### config.mk
export PLATFORM = ihp-sg13g2
export DESIGN_NAME = irq_controller
export DESIGN_NICKNAME = d
export VERILOG_FILES = /design/src/rtl/irq_pkg.sv /design/src/rtl/irq_timer.sv /design/src/rtl/irq_controller.sv
export SDC_FILE = /design/constraint.sdc
export NUM_CORES = 1
export LEC_CHECK = 0
export ABC_AREA = 1
export BUFFER_PORTS_ARGS = -buffer_cell sg13g2_buf_2
export CORE_MARGIN = 25
export CORE_UTILIZATION = 49
export DETAILED_ROUTE_END_ITERATION = 8
export PLACE_DENSITY_LB_ADDON = 0.08
export REMOVE_ABC_BUFFERS = 1
export SYNTH_ARGS = -nofsm -noshare
export SYNTH_HDL_FRONTEND = slang
export SYNTH_HIERARCHICAL = 1
export SYNTH_SLANG_ARGS = --single-unit
### constraint.sdc
create_clock -name clk -period 1.85 [get_ports clk]
set_clock_uncertainty 0.05 [all_clocks]
set_input_delay 0.4625 -clock clk [delete_from_list [all_inputs] [get_ports clk]]
set_output_delay 0.4625 -clock clk [all_outputs]
set_load 0.005 [all_outputs]
### src/rtl/irq_pkg.sv
// irq_pkg: shared types and constants for the memory-mapped interrupt
// controller (irq_controller) and its optional machine timer (irq_timer).
package irq_pkg;

    localparam int NUM_SRC = 4;

    // Register window offsets (byte offsets within the 64-byte window)
    localparam logic [5:0] OFF_PENDING     = 6'h00;
    localparam logic [5:0] OFF_ENABLE      = 6'h04;
    localparam logic [5:0] OFF_CLAIM       = 6'h08;
    localparam logic [5:0] OFF_EDGE        = 6'h0C;
    localparam logic [5:0] OFF_MTIME_LO    = 6'h10;
    localparam logic [5:0] OFF_MTIME_HI    = 6'h14;
    localparam logic [5:0] OFF_MTIMECMP_LO = 6'h18;
    localparam logic [5:0] OFF_MTIMECMP_HI = 6'h1C;

    typedef enum logic [1:0] {
        IDLE    = 2'd0,
        PRESENT = 2'd1,
        ACTIVE  = 2'd2
    } irq_state_e;

    // Index of the lowest set bit; lowest index has highest priority.
    function automatic logic [1:0] prio_idx(input logic [NUM_SRC-1:0] req);
        logic [1:0] idx;
        idx = 2'd0;
        for (int i = NUM_SRC - 1; i >= 0; i--) begin
            if (req[i]) idx = i[1:0];
        end
        return idx;
    endfunction

endpackage

### src/rtl/irq_timer.sv
// irq_timer: 64-bit free-running mtime and mtimecmp with word-wide writes.
// A write to either mtime half replaces it and suppresses that cycle's
// increment. irq_o is the level compare mtime >= mtimecmp.
module irq_timer (
    input  logic        clk,
    input  logic        rst,
    input  logic        wr_en_i,
    input  logic [1:0]  wr_idx_i,
    input  logic [31:0] wdata_i,
    output logic [63:0] mtime_o,
    output logic [63:0] mtimecmp_o,
    output logic        irq_o
);

    logic [63:0] mtime_q, mtime_d;
    logic [63:0] mtimecmp_q, mtimecmp_d;

    // Next-state: increment mtime unless one of its halves is written
    always_comb begin
        mtime_d    = mtime_q + 64'd1;
        mtimecmp_d = mtimecmp_q;
        if (wr_en_i) begin
            case (wr_idx_i)
                2'd0:    mtime_d    = {mtime_q[63:32], wdata_i};
                2'd1:    mtime_d    = {wdata_i, mtime_q[31:0]};
                2'd2:    mtimecmp_d = {mtimecmp_q[63:32], wdata_i};
                default: mtimecmp_d = {wdata_i, mtimecmp_q[31:0]};
            endcase
        end
    end

    // Timer registers with synchronous active-low reset
    always_ff @(posedge clk) begin
        if (!rst) begin
            mtime_q    <= 64'd0;
            mtimecmp_q <= '1;
        end else begin
            mtime_q    <= mtime_d;
            mtimecmp_q <= mtimecmp_d;
        end
    end

    assign mtime_o    = mtime_q;
    assign mtimecmp_o = mtimecmp_q;
    assign irq_o      = (mtime_q >= mtimecmp_q);

endmodule

### src/rtl/irq_controller.sv
// irq_controller: four-source interrupt controller on the data-memory port.
// Sources are latched (edge) or followed (level), the lowest-index enabled
// pending source is presented one-hot, claimed by a CLAIM load, and the
// controller stays quiet until the core retires mret.
// Optional build macro IRQ_TIMER_EN adds mtime/mtimecmp (irq_timer) and
// replaces source 0 with the timer compare level.
//
// state   | meaning
// --------+--------------------------------------------------------------
// IDLE    | nothing presented; waiting for PENDING & ENABLE
// PRESENT | frozen winner driven on interrupt; waiting for CLAIM load
// ACTIVE  | handler owns the claimed source; waiting for mret
module irq_controller
    import irq_pkg::*;
#(
    parameter logic [31:0] BASE_ADDR = 32'h8000_0000
) (
    input  logic                clk,
    input  logic                rst,
    input  logic [NUM_SRC-1:0]  src,
    input  logic [31:0]         addr,
    input  logic [31:0]         wdata,
    input  logic                mem_wr,
    input  logic                mem_read,
    input  logic                is_mret,
    output logic [31:0]         rdata,
    output logic [NUM_SRC-1:0]  interrupt
);

    irq_state_e         state_q, state_d;
    logic [1:0]         sel_q, sel_d;
    logic [NUM_SRC-1:0] irq_q, irq_d;
    logic [NUM_SRC-1:0] enable_q, enable_d;
    logic [NUM_SRC-1:0] edge_q, edge_d;
    logic [NUM_SRC-1:0] pend_q, pend_d;
    logic [NUM_SRC-1:0] src_q;

    logic               hit, wr_en, rd_en, claim;
    logic [5:0]         off;
    logic [NUM_SRC-1:0] src_eff, edge_eff, rise, pending, act, claim_mask;

    assign hit   = (addr[31:6] == BASE_ADDR[31:6]);
    assign off   = {addr[5:2], 2'b00};
    assign wr_en = mem_wr & hit;
    assign rd_en = mem_read & hit;

`ifdef IRQ_TIMER_EN
    logic [63:0] mtime, mtimecmp;
    logic        timer_irq;

    irq_timer u_timer (
        .clk        (clk),
        .rst        (rst),
        .wr_en_i    (wr_en && (off[5:4] == 2'b01)),
        .wr_idx_i   (off[3:2]),
        .wdata_i    (wdata),
        .mtime_o    (mtime),
        .mtimecmp_o (mtimecmp),
        .irq_o      (timer_irq)
    );

    // Source 0 becomes the timer level; it is always treated as level.
    assign src_eff  = {src[NUM_SRC-1:1], timer_irq};
    assign edge_eff = edge_q & 4'b1110;

    logic unused_bits;
    assign unused_bits = ^{addr[1:0], src[0]};
`else
    assign src_eff  = src;
    assign edge_eff = edge_q;

    logic unused_bits;
    assign unused_bits = ^{addr[1:0], wdata[31:NUM_SRC]};
`endif

    // Level bits follow the source directly; edge bits come from the sticky latch.
    assign rise       = src_eff & ~src_q;
    assign pending    = (edge_eff & pend_q) | (~edge_eff & src_eff);
    assign act        = pending & enable_q;
    assign claim      = rd_en && (off == OFF_CLAIM) && (state_q == PRESENT);
    assign claim_mask = claim ? (4'b0001 << sel_q) : 4'b0000;

    // Register-file writes and sticky pending update (a new edge beats a claim)
    always_comb begin
        enable_d = enable_q;
        edge_d   = edge_q;
        pend_d   = edge_eff & ((pend_q & ~claim_mask) | rise);
        if (wr_en && (off == OFF_ENABLE)) enable_d = wdata[NUM_SRC-1:0];
        if (wr_en && (off == OFF_EDGE))   edge_d   = wdata[NUM_SRC-1:0];
    end

    // Presentation FSM next-state; winner is frozen on entry to PRESENT
    always_comb begin
        state_d = state_q;
        sel_d   = sel_q;
        case (state_q)
            IDLE: begin
                if (|act) begin
                    state_d = PRESENT;
                    sel_d   = prio_idx(act);
                end
            end
            PRESENT: begin
                if (claim)            state_d = ACTIVE;
                else if (!act[sel_q]) state_d = IDLE;
            end
            ACTIVE: begin
                if (is_mret) state_d = IDLE;
            end
            default: state_d = IDLE;
        endcase
        irq_d = (state_d == PRESENT) ? (4'b0001 << sel_d) : 4'b0000;
    end

    // State, configuration and source history registers
    always_ff @(posedge clk) begin
        if (!rst) begin
            state_q  <= IDLE;
            sel_q    <= 2'd0;
            irq_q    <= '0;
            enable_q <= '0;
            edge_q   <= '0;
            pend_q   <= '0;
            src_q    <= '0;
        end else begin
            state_q  <= state_d;
            sel_q    <= sel_d;
            irq_q    <= irq_d;
            enable_q <= enable_d;
            edge_q   <= edge_d;
            pend_q   <= pend_d;
            src_q    <= src_eff;
        end
    end

    // Combinational read mux; unmapped offsets and unused bits read 0
    always_comb begin
        rdata = 32'd0;
        if (hit) begin
            case (off)
                OFF_PENDING: rdata = {28'd0, pending};
                OFF_ENABLE:  rdata = {28'd0, enable_q};
                OFF_CLAIM:   rdata = (state_q == PRESENT) ? ({30'd0, sel_q} + 32'd1) : 32'd0;
                OFF_EDGE:    rdata = {28'd0, edge_q};
`ifdef IRQ_TIMER_EN
                OFF_MTIME_LO:    rdata = mtime[31:0];
                OFF_MTIME_HI:    rdata = mtime[63:32];
                OFF_MTIMECMP_LO: rdata = mtimecmp[31:0];
                OFF_MTIMECMP_HI: rdata = mtimecmp[63:32];
`endif
                default:     rdata = 32'd0;
            endcase
        end
    end

    assign interrupt = irq_q;

endmodule
==> results of run 1 <==
-- placed cells by master (no fill, tap or decap) --
cell	count
inv_1	20
tielo	28
nand3_1	13
nand2b_1	11
nand2_2	3
tiehi	24
dfrbpq_1	24
nor4_1	7
nor3_2	3
nor2b_1	11
nor2_2	3
o21ai_1	1
nor3_1	10
nand3b_1	3
a21oi_1	17
a22oi_1	1
buf_1	6
and2_1	1
or4_1	2
nand4_1	1
nor2_1	36
buf_4	5
nand2_1	39
buf_2	51
-- per-layer routing --
metal	global-route usage [%]	wire (µm)
Metal4	0	139
Metal3	9.673	3333
Metal2	12.98	3181
Metal5	0	0
-- logic make-up (layout without fill, tap and decap cells) --
kind of cell / after synthesis / in the layout / share of synthesized area, %
AND/OR/NAND/NOR: 143 / 143 / 41.78
buffers and inverters: 51 / 82 / 11.89
flip-flops: 24 / 24 / 39.93
AO/OA/AOI/OAI: 19 / 19 / 5.914
other: 2 / 52 / 0.4929
-- state kept, by name, summed over array words and instances (netlist names) --
signal / count
edge_eff: 4
enable_q: 4
interrupt: 4
pend_q: 4
sel_q: 2
src_q: 4
state_q: 2
-- power by group through the flow --
stage | logic (mW) | registers [mW] | clock network (mW)
global route | 0.0901 | 0.703 | 0.230
CTS | 0.0746 | 0.704 | 0.214
detailed placement | 0.0744 | 0.713 | 0
finish | 0.0791 | 0.704 | 0.208
global placement | 0.0730 | 0.713 | 0
floorplan | 0.0320 | 0.713 | 0
-- synthesized netlist by cell type (2+ instances only) --
| master | count |
|---|---|
| nor2_1 | 36 |
| nor2b_1 | 11 |
| nor3_1 | 10 |
| nor3_2 | 3 |
| nand3_1 | 13 |
| buf_1 | 30 |
| or4_1 | 2 |
| inv_1 | 20 |
| nor2_2 | 3 |
| dfrbpq_1 | 24 |
| nand3b_1 | 3 |
| a21oi_1 | 17 |
| nand2b_1 | 11 |
| nor4_1 | 7 |
| nand2_1 | 39 |
| nand2_2 | 3 |
-- final timing paths --
kind	start	to	slack, ns
max reg2reg	edge_eff[3]$_SDFFE_PN0P_	interrupt[0]$_SDFF_PP0_	0.68
min reg2reg	edge_eff[2]$_SDFFE_PN0P_	pend_q[2]$_SDFF_PN0_	0.25
min	edge_eff[2]$_SDFFE_PN0P_	pend_q[2]$_SDFF_PN0_	0.25
max	addr[21]	rdata[3]	0.06
-- worst min-delay path, stage by stage, from the launching register on --
cell and delay (ns):
dfrbpq_1 0.20, nand2_1 0.04, a21oi_1 0.03
-- layout make-up --
type                       instances  area, µm²
sequential                        24       1176
clock buffer                       5      72.58
multi-input combinational        162       1404
tie                               52      377.4
inverter                          20      108.9
timing repair buffer              57      506.2
fill                             337       2161
==> flow_summary.json, run 1 <==
{
  "worst-path-max-fanout": 4,
  "ctsResizeCount": 0,
  "yosysWarnings": 3,
  "finalNetCount": 395,
  "grt_pass1_vias": 1587,
  "clockPowerShare_pct": 21.0,
  "drv_slew": 0,
  "die_x_um": 127.5,
  "design.die.area_um2": 16260,
  "path_class": "in2out",
  "hp-class": "reg2reg",
  "ys_types": 23,
  "max_freq_mhz": 560.2,
  "yosys.area.top_type": "dfrbpq_1",
  "clockRootBuffer": "buf_4",
  "status": "finished, final reports clean",
  "design_area_um2": 3645,
  "num_rows": 20,
  "grt_pass1_wl_um": 9813,
  "seqPwrFrac_pct": 71.1,
  "syn_area_um2": 2945,
  "pre_cts_slack_ns": 0.04617,
  "nWellTaps": 0,
  "via_count": 1525,
  "whs_ns": 0.2480,
  "worst_setup_path_end_kind": "output port",
  "critPathMostFrequentCell": "buf_2",
  "core_area_um2": 5806,
  "dr.pass1.iters": 4,
  "cp.buffers_inverters": 3,
  "drtIter0Drc": 64,
  "ys_ff_latch": 24,
  "portBuffers": 50,
  "crit_chain": "buf_2 > or4_1 > nor3_1 > nand4_1 > buf_2 > a21oi_1 > buf_2",
  "startpoint_type": "primary input",
  "io-pin-count": 109,
  "cts_buffers": 5,
  "leakage_nw": 143.6,
  "sw_frac_of_total_pct": 15.44,
  "finalWirelength_um": 6653,
  "antennaDiodeCount": 0,
  "routabilityCongestion": 0.5729,
  "dominantRegCellSynth": "dfrbpq_1",
  "ys_seq_area_share_pct": 39.93,
  "ant_nets": 0,
  "path_clk_slew_ns": 0.04,
  "crit_required_ns": 1.34,
  "clk_path_buf_depth": 2,
  "die_h_um": 127.5,
  "period_minus_slack_ns": 1.785,
  "p_int_mw": 0.8378,
  "pwr-share-comb_pct": 8.0,
  "place_inst": 315,
  "p_sw_mw": 0.1530,
  "pwr_density_cell_nw_per_um2": 271.9,
  "timing.final.ws_setup_ns": 0.06478,
  "avgRoutedWirePerCell_um": 20.79,
  "rr_worst_depth": 9,
  "cts.sinks": 24,
  "cp.arrival_ns": 1.27,
  "hold_buffers": 0,
  "postCtsSetupRepairBufs": 0,
  "grt_use_total_pct": 5.575,
  "cts_tree": "built",
  "area_growth_pct": 23.78,
  "drv_fanout": 0,
  "finalCritPeriodShare_pct": 96.50,
  "cp_slowest_cell": "or4_1",
  "post-route-util_pct": 62.78,
  "antenna_found_initial": 0,
  "stdcell_count": 320,
  "hold_depth": 2,
  "dpl-instance-area_um2": 3571,
  "worstMarginPinSlew_ns": 0.2037,
  "slew_headroom_pct": 91.88,
  "synth_top_area_share_pct": 39.93,
  "ir_drop_mv": 2.700,
  "avgSynthCellArea_um2": 12.32,
  "crit_family": "simple AND/OR/NAND/NOR gates",
  "dp_hpwl_um": 5862,
  "synth_area_leaders": "dfrbpq_1, nand2_1, nor2_1",
  "setup_tns_ns": 0,
  "grt_max_degree": 9,
  "setup_violations": 0,
  "cp.depth": 7,
  "h-tree-depth": 2,
  "start_util_pct": 50.72,
  "totalPowerFinal_mw": 0.9910,
  "hold_viol_final": 0,
  "gr-total-overflow": 0,
  "rsz0062_at_grt": "false",
  "clkLatencyLatePin_ns": 0.19,
  "drc": 0,
  "vias_per_cell": 4.766,
  "postSynthCellCount": 239,
  "cpPeakStageDelay_ns": 0.20,
  "maxCapViolCount": 0,
  "drive_above_1_share_pct": 20.31
}
No activity file was read; power rests on OpenSTA's default activity.
==> inputs of run 2 (changes only) <==
Settings changed: CORE_ASPECT_RATIO from default to 2, CORE_UTILIZATION 49 to 30.
==> run 2 against run 1 <==
Compared with the run above:
- sequential power about the same
- combinational power up 12%
- count of clock-buffer cells in the layout unchanged
- clock power up 5%
- non-clock buffer count up 1
- sequential cell count unchanged
- register-to-register slack about the same
- maximum frequency up 0.65%
- die area up 40%
- critical endpoint is now rdata[1]
- largest cell class unchanged
- highest routed layer is now Metal5
==> flow_summary.json, run 2 (synthesized netlist as in run 1, its figures left out) <==
{
  "die_x_um": 120.1,
  "io-pin-count": 109,
  "clockRootBuffer": "buf_4",
  "hold_buffers": 0,
  "stdcell_count": 321,
  "min-delay-start": "edge_eff[1]$_SDFFE_PN0P_",
  "p_sw_mw": 0.1667,
  "fillerInstances": 671,
  "rr_startpoint": "edge_eff[3]$_SDFFE_PN0P_",
  "dpl-instance-area_um2": 3580,
  "crit_family": "simple AND/OR/NAND/NOR gates",
  "path_clk_slew_ns": 0.05,
  "final_cell_mix": "buf_2, nand2_1, nor2_1",
  "hp-class": "reg2reg",
  "critPathMostFrequentCell": "buf_2",
  "ant_nets": 0,
  "setup_violations": 0,
  "reg2reg_setup_slack_ns": 0.67,
  "sw_frac_of_total_pct": 16.49,
  "dp_hpwl_um": 7008,
  "startpoint_type": "primary input",
  "cp.arrival_ns": 1.26,
  "start_util_pct": 31.09,
  "max_freq_mhz": 563.8,
  "portBuffers": 50,
  "nWellTaps": 0,
  "drc": 0,
  "clk_path_buf_depth": 2,
  "cp.buffers_inverters": 2,
  "totalPowerFinal_mw": 1.011,
  "r2r_end": "interrupt[0]$_SDFF_PP0_",
  "grt_max_degree": 9,
  "finalCritPeriodShare_pct": 95.88,
  "area_growth_pct": 27.05,
  "antenna_found_initial": 0,
  "status": "finished, final reports clean",
  "finalWirelength_um": 8000,
  "drv_fanout": 0,
  "grt_use_total_pct": 4.906,
  "antennaDiodeCount": 0,
  "slew_headroom_pct": 91.03,
  "design.die.area_um2": 22820,
  "pwr-share-comb_pct": 8.8,
  "rr_worst_depth": 9,
  "grt_pass1_wl_um": 11660,
  "hold_viol_final": 0,
  "cts_tree": "built",
  "cts.sinks": 24,
  "maxCapViolCount": 0,
  "place_inst": 316,
  "seqPwrFrac_pct": 69.6,
  "grt_pass1_vias": 1662,
  "crit_required_ns": 1.34,
  "drv_slew": 0,
  "ir_drop_mv": 2.444,
  "clockPowerShare_pct": 21.7,
  "routabilityCongestion": 0.5819,
  "worstMarginPinSlew_ns": 0.2250,
  "die_h_um": 190.1,
  "drive_above_1_share_pct": 21.81,
  "drtIter0Drc": 60,
  "post-route-util_pct": 39.50,
  "num_rows": 36,
  "pwr_density_cell_nw_per_um2": 270.3,
  "timing.final.ws_setup_ns": 0.07624,
  "cp_slowest_cell": "nand3_1",
  "design_area_um2": 3741,
  "leakage_nw": 359.5,
  "via_count": 1565,
  "cts_buffers": 5,
  "final_common_cell": "buf_2",
  "crit_chain": "buf_2 > nor2_1 > nand3_1 > nand2b_1 > nor3_1 > nor4_1 > nor2_2 > buf_2",
  "core_area_um2": 9471,
  "vias_per_cell": 4.875,
  "dr.pass1.iters": 4,
  "pre_cts_slack_ns": 0.01888,
  "postCtsSetupRepairBufs": 0,
  "finalNetCount": 396,
  "period_minus_slack_ns": 1.774,
  "path_class": "in2out",
  "h-tree-depth": 2,
  "p_int_mw": 0.8440,
  "worst-path-max-fanout": 3,
  "worst_setup_path_end_kind": "output port",
  "avgRoutedWirePerCell_um": 24.92,
  "rsz0062_at_grt": "true",
  "hold_depth": 2,
  "clkLatencyLatePin_ns": 0.19,
  "hold_end": "pend_q[1]$_SDFF_PN0_",
  "gr-total-overflow": 0,
  "cpPeakStageDelay_ns": 0.16
}
==> run 2: cell types whose count changed in the layout (fill, tap and decap cells not counted), sizes merged <==
cell  previous run  this run
buf             62        63
==> run 2: worst max path at each step <==
| stage | from | endpoint | slack [ns] | cells after the start |
|---|---|---|---|---|
| finish | addr[4] | rdata[1] | 0.08 | 8 |
| detailed placement | addr[21] | rdata[3] | 0.02 | 7 |
| floorplan | addr[4] | rdata[0] | 0.29 | 7 |
| global route | addr[24] | rdata[3] | -0.03 | 7 |
| CTS | addr[21] | rdata[3] | 0.01 | 7 |
| global placement | addr[21] | rdata[3] | 0.02 | 7 |
==> run 2: cell type report <==
type / count / area (µm²) / share of cell area, %
Inverter: 20 / 108.9 / 2.910
Multi-Input combinational cell: 162 / 1428 / 38.17
Clock buffer: 5 / 72.58 / 1.940
Timing Repair Buffer: 58 / 578.8 / 15.47
Sequential cell: 24 / 1176 / 31.43
Tie cell: 52 / 377.4 / 10.09
==> run 2: worst register-to-register path: stages, from the launching register on <==
cell and delay, ns:
dfrbpq_1 0.24, nand2_1 0.08, nand2_1 0.08, nand2_1 0.10, a21oi_1 0.12, nor2_1 0.09
nand2_1 0.04, nand2_1 0.08, inv_1 0.07, nor2b_1 0.09
==> run 2: timing repair <==
item | 4_1_cts | 5_1_grt
hold endpoints to repair | 0 | 0
gates resized for setup | 0 | 9
endpoints found under the setup margin | 0 | 4
==> run 2: metal layers <==
| layer | up-vias | track usage [%] | routed length [µm] | part of all wire [%] |
|---|---|---|---|---|
| Metal1 | 874 | - | - | - |
| Metal2 | 669 | 12.81 | 4333 | 54 |
| Metal3 | 20 | 7.379 | 3581 | 45 |
| Metal4 | 2 | 0 | 81 | 1.0 |
| Metal5 | - | 0 | 3 | 0.038 |
==> run 2: power by group through the flow <==
stage,Combinational (mW),Clock [mW],Sequential (mW)
floorplan,0.0320,0,0.713
global placement,0.0755,0,0.713
detailed placement,0.0764,0,0.713
CTS,0.0767,0.232,0.703
global route,0.101,0.249,0.702
finish,0.0885,0.219,0.704
==> run 2: metrics by stage <==
stage	TNS [ns]	hold WS, ns
2_1_floorplan	0	0.2163
3_3_place_gp	0	0.2371
3_5_place_dp	0	0.2395
4_1_cts	0	0.2536
5_1_grt	-0.04467	0.2764
6_report	0	0.2497
